**config.mk**
```make
export PLATFORM = ihp-sg13g2
export DESIGN_NAME = fetch_stage
export DESIGN_NICKNAME = d
export VERILOG_FILES = /design/src/rtl/fetch_stage_pkg.sv /design/src/rtl/fetch_stage.sv
export SDC_FILE = /design/constraint.sdc
export NUM_CORES = 1
export LEC_CHECK = 0
export ABC_AREA = 1
export BUFFER_PORTS_ARGS = -buffer_cell sg13g2_buf_2
export CAP_MARGIN = 20
export CELL_PAD_IN_SITES_DETAIL_PLACEMENT = 0
export CELL_PAD_IN_SITES_GLOBAL_PLACEMENT = 1
export CORE_MARGIN = 17
export CORE_UTILIZATION = 37
export CTS_CLUSTER_DIAMETER = 150
export DETAILED_ROUTE_END_ITERATION = 8
export PLACE_DENSITY_LB_ADDON = 0.1
export SETUP_SLACK_MARGIN = 0.15
export SLEW_MARGIN = 20
export SYNTH_ARGS = -nofsm -noshare
export SYNTH_HDL_FRONTEND = slang
export SYNTH_SLANG_ARGS = --single-unit
```
**constraint.sdc**
```tcl
create_clock -name clk -period 2.44 [get_ports clk]
set_input_delay 0.488 -clock clk [delete_from_list [all_inputs] [get_ports clk]]
set_output_delay 0.488 -clock clk [all_outputs]
set_load 0.05 [all_outputs]
```
**src/rtl/fetch_stage_pkg.sv**
```systemverilog
// Shared types and defaults for the 16-bit pipeline front end.
package fetch_stage_pkg;

  typedef logic [15:0] word_16;

  typedef enum logic [1:0] {
    RUN,
    HALT_PEND,
    HALTED
  } fetch_state_e;

  localparam logic [3:0] HALT_OPCODE_DEF = 4'hF;
  localparam word_16     NOP_INSTR_DEF   = 16'h0000;

  typedef struct packed {
    word_16 pc;
    word_16 instr;
    logic   valid;
  } if_id_t;

endpackage

```
**src/rtl/fetch_stage.sv**
```systemverilog
// Instruction-fetch stage: owns the PC, drives the async-read instruction ROM,
// and fills the IF/ID register; handles stall, branch redirect/flush and HALT.
module fetch_stage
  import fetch_stage_pkg::*;
#(
  parameter word_16      RESET_PC    = 16'h0000,
  parameter int unsigned PC_STEP     = 2,
  parameter word_16      NOP_INSTR   = NOP_INSTR_DEF,
  parameter logic [3:0]  HALT_OPCODE = HALT_OPCODE_DEF
) (
  input  logic        clk,
  input  logic        rst,
  input  logic        stall,
  input  logic        branch_taken,
  input  logic [15:0] branch_pc,
  input  logic [15:0] branch_offset,
  output logic [15:0] adder_pc,
  output logic [15:0] adder_offset,
  input  logic [15:0] adder_sum,
  output logic [15:0] imem_addr,
  input  logic [15:0] imem_data,
  output logic [15:0] if_pc,
  output logic [15:0] if_instr,
  output logic        if_valid,
  output logic        halted
);

  word_16       r_pc;
  word_16       w_pcNext;
  if_id_t       r_ifId;
  if_id_t       w_ifIdNext;
  logic         r_halted;
  logic         w_haltedNext;
  fetch_state_e r_state;
  fetch_state_e w_stateNext;
  word_16       w_target;

  assign adder_pc     = branch_pc;
  assign adder_offset = branch_offset;
  assign imem_addr    = r_pc;
  assign w_target     = {adder_sum[15:1], 1'b0};

  assign if_pc    = r_ifId.pc;
  assign if_instr = r_ifId.instr;
  assign if_valid = r_ifId.valid;
  assign halted   = r_halted;

  // Next-PC / IF-ID mux: branch beats stall; HALTED ignores everything but reset.
  always_comb begin
    w_pcNext     = r_pc;
    w_ifIdNext   = r_ifId;
    w_haltedNext = r_halted;
    w_stateNext  = r_state;
    unique case (r_state)
      RUN, HALT_PEND: begin
        if (branch_taken) begin
          w_pcNext         = w_target;
          w_ifIdNext.instr = NOP_INSTR;
          w_ifIdNext.valid = 1'b0;
          w_stateNext      = RUN;
        end else if (stall) begin
          w_pcNext = r_pc;
        end else if (r_state == HALT_PEND) begin
          w_ifIdNext.instr = NOP_INSTR;
          w_ifIdNext.valid = 1'b0;
          w_haltedNext     = 1'b1;
          w_stateNext      = HALTED;
        end else begin
          w_ifIdNext.instr = imem_data;
          w_ifIdNext.pc    = r_pc;
          w_ifIdNext.valid = 1'b1;
          if (imem_data[15:12] == HALT_OPCODE) begin
            w_stateNext = HALT_PEND;
          end else begin
            w_pcNext = r_pc + 16'(PC_STEP);
          end
        end
      end
      HALTED: begin
        w_stateNext = HALTED;
      end
      default: begin
        w_stateNext = RUN;
      end
    endcase
  end

  always_ff @(posedge clk) begin
    if (rst) begin
      r_pc         <= RESET_PC;
      r_ifId.pc    <= 16'h0000;
      r_ifId.instr <= NOP_INSTR;
      r_ifId.valid <= 1'b0;
      r_halted     <= 1'b0;
      r_state      <= RUN;
    end else begin
      r_pc     <= w_pcNext;
      r_ifId   <= w_ifIdNext;
      r_halted <= w_haltedNext;
      r_state  <= w_stateNext;
    end
  end

endmodule

```
==> out/metrics.csv, run 1 <==
metric,value,unit
avgSynthCellArea,15.7,sq um
pwr-share-clk,19.3,%
firstDrtPassIters,5,
grtUsageTotal,6.36,%
ys.flop_type,dfrbpq_1,
tns,0,ns
seqPwrFrac,67.8,%
yosys_warnings,1,
ys_types,26,
port_buffers,82,
cp_data_arrival_time,1.77,ns
clk_latency,0.23,ns
place_hpwl,7600,microns
tap_cells,0,
crit_fanout,8,
total_power,1.73,mW
fin_nets,467,
grt_pass1_vias,2239,
nFillCells,735,
synth_common_cells,"50 x dfrbpq_1, 44 x buf_1, 35 x a21oi_1",
slew_viol_final,0,
vias_per_cell,5.08,
routedWlPerCell,23.6,microns
period_share,68.6,%
post-route-cell-area,5500,sq um
hold_viol_final,0,
p_sw_share,21.1,%
finClkSkew,0.00693,ns
metal2_length,5190,microns
drive_gt1_share,25.3,%
wl_metal4,56,microns
fanout_violations,0,
cts-root-buf,buf_4,
p_int,1.37,mW
p_switching,365,uW
period_minus_slack,1.67,ns
path_clk_slew,0.05,ns
clock_path_buffers,2,
dr_wl_metal3,4280,microns
worstSetupEndpointType,flop,
synthTopCellsByArea,"dfrbpq_1 55%, buf_1 7.1%, a21oi_1 7.1%",
ios,150,
netlist.area_leader.share,54.6,%
grt_first_pass_wirelength,14700,microns
cp.required,2.54,ns
yosys.area.top_type,dfrbpq_1,
pwr-share-comb,12.8,%
finalWorstSetupSlack,0.767,ns
drt-total-wl,9520,microns
netlist_area,4490,sq um
clock_sinks,50,
ant_nets,0,
htree_levels,3,
antenna_found_initial,0,
grt_overflow,0,
hp-class,reg2reg,
die_height,144,microns
slew_headroom,85.5,%
start_kind,input pin,
detailedPlace.worstSlack,0.546,ns
grt_setup_unrepaired,false,
core.rowCount,28,
die-area,20800,sq um
power_leakage,395,nW
dieWidth,144,microns
place_area,5340,sq um
p_per_area,314,nW/um^2
synth.most_common_cell,dfrbpq_1,
core,11600,sq um
place.gp.congestion,0.497,
ys_ff_latch,50,
area_delta_synth_final,22.7,%
numCtsBuffers,9,
cts-resized-gates,0,
ctsHoldBuffers,0,
tightestPinTransition,0.363,ns
vias,2047,
fin_util,47.5,%
cts_tree,built,
peakVddDrop,3.27,mV
outcome,"finished, final reports clean",
setup_viol,0,
diodes,0,
grt_max_degree,9,
post-cts-setup-buffers,0,
synthCells,285,
drv_cap,0,
fmax,598,MHz
drtIter0Drc,50,
start_util,38.7,%
ys_seq_area_share,54.6,%
drcViolationCount,0,
crit_type,in2reg,
## cells in the final DEF, fill, tap and decap left out
cell	netlist	final
nand3_1	3	3
nor4_1	1	1
nand2b_1	4	4
a21o_1	4	4
nand2_2	1	1
buf_1	44	18
a221oi_1	6	6
dfrbpq_1	50	50
xnor2_1	2	2
nand2_1	25	25
tiehi	1	50
nor3_1	1	1
nand3b_1	1	1
nor3_2	3	3
nor2_1	21	21
a22oi_1	17	17
tielo	1	2
a21oi_2	2	2
buf_4	4	9
nor2_2	1	1
a21oi_1	35	35
o21ai_1	27	27
nand4_1	2	2
buf_2	0	84
inv_1	26	32
inv_2	2	2
## cells by family after synthesis
logic type | count (synthesis) | share of synthesized area [%]
buffers and inverters | 77 | 12.4
and+or+nand+nor | 63 | 11.6
DFF | 50 | 54.6
xor gates and xnor gates | 2 | 0.647
other | 2 | 0.324
AOI/OAI and AO/OA | 91 | 20.4
## layout make-up
cell class	count	area [sq um]	share of cell area, %
sequential	50	2450	44.5
tie	52	377	6.86
timing repair buffer	102	893	16.2
inverter	28	156	2.83
clock inverter	6	32.7	0.593
multi-input combinational	156	1470	26.6
clock buffer	9	131	2.37
## stage by stage
stage	hold WS (ns)	cells
final	0.309	403
after global routing	0.336	403
after CTS	0.314	403
after detailed placement	0.298	388
after global placement	0.289	388
after floorplan	0.303	335
## registers in the layout (all words and copies together) (netlist names)
signal / cells
if_instr: 16
if_pc: 15
imem_addr: 15
r_state: 2
halted: 1
if_valid: 1
## worst paths after layout
kind	startpoint	end	slack [ns]	cells after the start
worst min register to register	halted	halted	0.31	2
worst max register to register	imem_addr[2]	imem_addr[14]	0.79	9
worst min-delay path	halted	halted	0.31	2
worst max-delay path	branch_taken	imem_addr[6]	0.77	9
## power groups by stage
stage	clock network [mW]	logic, mW	registers (mW)
after detailed placement	0	0.224	1.19
after floorplan	0	0.137	1.26
after global routing	0.380	0.244	1.18
after global placement	0	0.223	1.19
after CTS	0.352	0.224	1.17
final	0.335	0.222	1.17
## per-layer routing
| metal | track usage, % | vias up | share of wire [%] |
|---|---|---|---|
| Metal5 | 0 | - | 0 |
| Metal4 | 0.0657 | 0 | 0.59 |
| Metal3 | 10.4 | 15 | 45 |
| Metal2 | 15.6 | 884 | 54 |
| Metal1 | - | 1148 | - |
## critical path: stages
cell	delay, ns
buf_2	0.10
inv_1	0.14
a21oi_1	0.12
nand2b_1	0.08
nor2_2	0.19
inv_1	0.20
buf_1	0.18
a21o_1	0.15
a221oi_1	0.11
No activity file was read; power rests on OpenSTA's default activity.
==> run 2, diff against run 1 <==
Settings changed: ABC_AREA 1 to 0, CORE_UTILIZATION 37 to 31.
Clock period 2.44 ns to 1.5 ns, I/O delays scaled along.
==> out/metrics.csv, run 2 <==
metric,value,unit,change
clock_sinks,50,,unchanged
final_common_cell,buf_2,,unchanged
avgSynthCellArea,15.1,sq um,was 15.7 sq um
netlist_area,4750,sq um,was 4490 sq um
synth.most_common_cell,dfrbpq_1,,unchanged
p_per_area,465,nW/um^2,was 314 nW/um^2
largest_reg_flops,16,,unchanged
ys.flop_type,dfrbpq_1,,unchanged
ys_seq_area_share,51.5,%,was 54.6%
grt_overflow,0,,unchanged
crit_fanout,8,,unchanged
drcViolationCount,0,,unchanged
diodes,0,,unchanged
fanout_violations,0,,unchanged
ios,150,,unchanged
slew_headroom,91.3,%,was 85.5%
power_leakage,571,nW,was 395 nW
path_clk_slew,0.05,ns,about the same
crit_type,reg2reg,,was in2reg
start_kind,flop,,was input pin
ctsHoldBuffers,0,,unchanged
post-route-cell-area,5910,sq um,was 5500 sq um
drv_cap,0,,unchanged
period_share,81.5,%,
crit_buf_inv,2,,was 4
tap_cells,0,,unchanged
peakVddDrop,8.56,mV,was 3.27 mV
cts-root-buf,buf_4,,unchanged
outcome,"finished, final reports clean",,unchanged
netlist.area_leader.share,51.5,%,was 54.6%
slew_viol_final,0,,unchanged
drtIter0Drc,89,,was 50
finClkSkew,0.00553,ns,was 0.00693 ns
vias,2344,,"was 2,047"
wl_metal4,54,microns,was 56 microns
antenna_found_initial,0,,unchanged
die_height,158,microns,was 144 microns
fin_util,39.6,%,was 47.5%
clock_path_buffers,2,,unchanged
hold_ws,0.230,ns,was 0.309 ns
area_delta_synth_final,24.3,%,was 22.7%
crit_slowest_cell,dfrbpq_1,,was inv_1
routedWlPerCell,24.1,microns,was 23.6 microns
detailedPlace.worstSlack,0.126,ns,was 0.546 ns
cp_data_arrival_time,1.34,ns,was 1.77 ns
place_hpwl,8470,microns,was 7600 microns
firstDrtPassIters,4,,was 5
dr_wl_metal3,5080,microns,was 4280 microns
drive_gt1_share,23.5,%,was 25.3%
worstPathCellList,nor3_1 -> nor2b_2 -> buf_4 -> buf_1 -> a22oi_1 -> nor2_1,,was buf_2 -> inv_1 -> a21oi_1 -> nand2b_1 -> nor2_2 -> inv_1 -> buf_1 -> a21o_1 -> a221oi_1
hp-class,in2reg,,was reg2reg
tns,0,ns,unchanged
yosys_warnings,1,,unchanged
crit_family,simple AND/OR/NAND/NOR gates,,was buffers and inverters
htree_levels,3,,unchanged
dieWidth,158,microns,was 144 microns
grtUsageTotal,5.93,%,was 6.36%
synth_common_cells,"50 x dfrbpq_1, 47 x buf_1, 42 x a21oi_1",,"was 50 x dfrbpq_1, 44 x buf_1, 35 x a21oi_1"
clk_latency,0.24,ns,was 0.23 ns
synthTopCellsByArea,"dfrbpq_1 52%, a21oi_1 8.0%, buf_1 7.2%",,"was dfrbpq_1 55%, buf_1 7.1%, a21oi_1 7.1%"
ys_types,28,,was 26
grt_first_pass_wirelength,16400,microns,"was 14,700 microns"
grt_pass1_vias,2472,,"was 2,239"
synthCells,314,,was 285
layout_common_cells,"86 x buf_2, 50 x dfrbpq_1, 50 x tiehi",,"was 84 x buf_2, 50 x dfrbpq_1, 50 x tiehi"
fin_nets,507,,was 467
fmax,818,MHz,
finalWorstSetupSlack,0.278,ns,was 0.767 ns
grt_setup_unrepaired,false,,unchanged
numCtsBuffers,9,,unchanged
tightestPinTransition,0.218,ns,was 0.363 ns
die-area,24900,sq um,"was 20,800 sq um"
ys_ff_latch,50,,unchanged
port_buffers,82,,unchanged
place.gp.congestion,0.540,,was 0.497
cp.required,1.61,ns,was 2.54 ns
period_minus_slack,1.22,ns,
ant_nets,0,,unchanged
setup_viol,0,,unchanged
vias_per_cell,5.29,,was 5.08
core,14900,sq um,"was 11,600 sq um"
drt-total-wl,10700,microns,was 9520 microns
yosys.area.top_type,dfrbpq_1,,unchanged
cts_tree,built,,unchanged
worstSetupEndpointType,flop,,unchanged
metal2_length,5550,microns,was 5190 microns
hold_viol_final,0,,unchanged
crit_path_max_incr_delay,0.26,ns,was 0.20 ns
start_util,31.9,%,was 38.7%
grt_max_degree,9,,unchanged
core.rowCount,32,,was 28
place_area,5680,sq um,was 5340 sq um
[run 2: changes by cell type in the layout (fill, tap and decap cells not counted), sizes merged, moves of 3 or more]
cell    before  now
inv         34   13
buf        111  128
nand2       26   39
o21ai       27   15
nor2        22   32
nand2b       4   10
a21oi       37   42
and2         0    5
a221oi       6    2
nor4         1    5
a22oi       17   20
nand4        2    5
[run 2: stage by stage]
step | total power [mW] | cells
floorplan | 2.20 | 364
global placement | 2.23 | 424
detailed placement | 2.23 | 424
CTS | 2.78 | 439
global route | 2.86 | 443
finish | 2.75 | 443
[run 2: where the power goes]
group	internal [mW]	total [mW]	switching (mW)
Combinational	0.102	0.317	0.214
Clock	0.234	0.548	0.313
Sequential	1.86	1.88	0.0258
[run 2: what timing repair did]
action | CTS | global route
endpoints found under the hold margin | 0 | 0
setup buffers | 0 | 4
gates resized for setup | 0 | 2
setup endpoints to repair | 0 | 6
[run 2: worst paths after layout]
kind	slack (ns)	cells after the start	end	startpoint
hold / removal	0.23	2	r_state[0]	branch_taken
hold reg to reg	0.30	2	halted	halted
setup / recovery	0.28	6	if_instr[0]	r_state[1]
setup reg to reg	0.28	6	if_instr[0]	r_state[1]
[run 2: area by class of cell]
class                           count  area (sq um)
Clock buffer                        9           131
Clock inverter                      6          32.7
Fill cell                        1015          9010
Inverter                            7          38.1
Multi-Input combinational cell    200          1820
Sequential cell                    50          2450
Tie cell                           52           377
Timing Repair Buffer              119          1060
[run 2: per-layer routing]
layer	global-route usage [%]	part of all wire (%)	vias up
Metal4	0.0368	0.51	0
Metal1	-	-	1285
Metal3	9.89	48	21
Metal2	14.3	52	1038
Metal5	0	0	-
[run 2: logic make-up after synthesis]
family	synth area share [%]
AOI/OAI and AO/OA	17.4
buffers and inverters	10.1
muxes	0.382
DFF	51.5
and+or+nand+nor	20.3
other	0.305
[run 2: worst register-to-register path, delay by kind of cell (launching register included)]
kind	cells	stage delay, ns
compound gates	1	0.11
buf+inv	2	0.29
flops	1	0.26
simple gates	3	0.44
==> run 3, diff against run 2 <==
Settings changed: ABC_AREA 0 to 1.
Clock period 1.5 ns to 1.1 ns, I/O delays scaled along.
==> out/metrics.csv, run 3 (synthesis gave the netlist of run 1 again) <==
metric,value,unit,change
outcome,"complete, but fails checks",,"was finished, final reports clean"
violations,negative setup slack,,
cpMostUsedCell,nor3_2,,
final_common_cell,buf_2,,unchanged
dieWidth,154,microns,was 158 microns
die-area,23800,sq um,"was 24,900 sq um"
period_share,122,%,was 81.5%
cp.required,1.21,ns,was 1.61 ns
tightestPinTransition,0.169,ns,was 0.218 ns
ff2ff_setup_slack,-0.24,ns,was 0.28 ns
fin_cells,471,,was 443
core,14100,sq um,"was 14,900 sq um"
start_kind,flop,,unchanged
crit_buf_inv,2,,unchanged
drtIter0Drc,97,,was 89
firstDrtPassIters,4,,unchanged
die_height,154,microns,was 158 microns
ant_nets,0,,unchanged
vias,2280,,"was 2,344"
place.gp.congestion,0.485,,was 0.540
period_minus_slack,1.34,ns,was 1.22 ns
place_hpwl,8110,microns,was 8470 microns
drcViolationCount,0,,unchanged
hold_depth,2,,unchanged
finalWorstSetupSlack,-0.239,ns,was 0.278 ns
holdPathEnd,imem_addr[15],,was r_state[0]
slew_viol_final,0,,unchanged
grt_setup_unrepaired,true,,was false
fmax,747,MHz,was 818 MHz
dp_cells,429,,was 424
clock_sinks,50,,unchanged
crit_path_max_incr_delay,0.19,ns,was 0.26 ns
clock_path_buffers,2,,unchanged
numCtsBuffers,9,,unchanged
largest_reg_flops,16,,unchanged
cp_data_arrival_time,1.45,ns,was 1.34 ns
slew_headroom,93.3,%,was 91.3%
drive_gt1_share,32.9,%,was 23.5%
place_area,5760,sq um,was 5680 sq um
routedWlPerCell,22.0,microns,was 24.1 microns
p_per_area,611,nW/um^2,was 465 nW/um^2
detailedPlace.worstSlack,-0.259,ns,was 0.126 ns
cts_tree,built,,unchanged
cts-root-buf,buf_4,,unchanged
grt_max_degree,9,,unchanged
hp-class,in2reg,,unchanged
drv_cap,0,,unchanged
worstSetupEndpointType,flop,,unchanged
r2r_cells,10,,was 6
htree_levels,3,,unchanged
crit_family,simple AND/OR/NAND/NOR gates,,unchanged
port_buffers,82,,unchanged
fin_nets,535,,was 507
hp-start,rst,,was branch_taken
drt-total-wl,10400,microns,"was 10,700 microns"
start_util,31.9,%,about the same
vias_per_cell,4.84,,was 5.29
post-route-cell-area,6530,sq um,was 5910 sq um
peakVddDrop,14.3,mV,was 8.56 mV
layout_common_cells,"90 x buf_2, 57 x buf_1, 50 x tiehi",,"was 86 x buf_2, 50 x dfrbpq_1, 50 x tiehi"
area_delta_synth_final,45.5,%,was 24.3%
hold_viol_final,0,,unchanged
crit_fanout,3,,was 8
setup_viol,8,,was 0
finClkSkew,0.00954,ns,was 0.00553 ns
core.rowCount,31,,was 32
tap_cells,0,,unchanged
regToRegEndpoint,imem_addr[12],,was if_instr[0]
clk_latency,0.24,ns,about the same
antenna_found_initial,0,,unchanged
crit_slowest_cell,dfrbpq_2,,was dfrbpq_1
fanout_violations,0,,unchanged
grt_overflow,0,,unchanged
grt_first_pass_wirelength,16000,microns,"was 16,400 microns"
diodes,0,,unchanged
path_clk_slew,0.05,ns,about the same
timing.rr.start,imem_addr[2],,was r_state[1]
ctsHoldBuffers,0,,unchanged
power_leakage,503,nW,was 571 nW
ios,150,,unchanged
crit_type,reg2reg,,unchanged
worstPathCellList,nand2_2 -> nor3_2 -> nand4_1 -> nor3_2 -> nand3_1 -> buf_1 -> buf_2 -> xnor2_1 -> a21o_1 -> a21oi_1,,was nor3_1 -> nor2b_2 -> buf_4 -> buf_1 -> a22oi_1 -> nor2_1
grtUsageTotal,6.00,%,was 5.93%
grt_pass1_vias,2480,,"was 2,472"
-- run 3: cell count changes in the layout (fill, tap and decap cells not counted), moves of 11 or more --
cell / previous run / this run
o21ai_1: 15 / 27
a21oi_1: 42 / 31
nand2_1: 39 / 21
buf_8: 0 / 18
buf_1: 28 / 57
inv_1: 13 / 26
nor2_1: 31 / 19
-- run 3: worst max-delay path by stage --
stage / startpoint / depth (start not counted) / slack [ns] / endpoint
6_report: imem_addr[2] / 10 / -0.24 / imem_addr[12]
3_5_place_dp: imem_addr[2] / 11 / -0.26 / imem_addr[15]
5_1_grt: imem_addr[2] / 11 / -0.41 / imem_addr[15]
2_1_floorplan: imem_addr[2] / 11 / -0.36 / imem_addr[15]
3_3_place_gp: imem_addr[2] / 11 / -0.19 / imem_addr[15]
4_1_cts: imem_addr[2] / 9 / -0.27 / imem_addr[14]
-- run 3: area by class of cell --
| cell class | count | area [sq um] |
|---|---|---|
| clock buffers | 9 | 131 |
| clock inverters | 6 | 32.7 |
| fillers | 883 | 7530 |
| inverters | 28 | 181 |
| multi-input cells | 156 | 1530 |
| flip-flops and latches | 50 | 2460 |
| tie cells | 52 | 377 |
| repair buffers | 170 | 1820 |
-- run 3: what timing repair did --
| action | CTS | global route |
|---|---|---|
| endpoints found under the hold margin | 0 | 0 |
| pin swaps | 10 | 14 |
| setup buffers | 16 | 11 |
| gates resized for setup | 16 | 44 |
| setup endpoints to repair | 44 | 52 |
-- run 3: metrics by stage --
step	TNS [ns]	power, mW	util (%)	hold WS [ns]
after floorplan	-1.42	3.11	-	0.331
after global placement	-3.59	3.19	41.0	0.293
after detailed placement	-4.29	3.20	41.0	0.288
after CTS	-1.38	3.97	43.6	0.143
after global routing	-2.59	4.16	46.4	0.130
final	-1.38	3.99	46.4	0.149
-- run 3: layer usage --
| layer | track usage, % | wire [microns] | up-vias |
|---|---|---|---|
| Metal1 | - | - | 1283 |
| Metal2 | 14.4 | 5520 | 957 |
| Metal3 | 9.92 | 4650 | 40 |
| Metal4 | 0.191 | 187 | 0 |
| Metal5 | 0 | 0 | - |
-- run 3: power breakdown --
group | switching (mW) | internal [mW] | total (mW)
clock network | 0.423 | 0.318 | 0.742
logic | 0.387 | 0.257 | 0.645
registers | 0.0345 | 2.57 | 2.60
total | 0.845 | 3.14 | 3.99
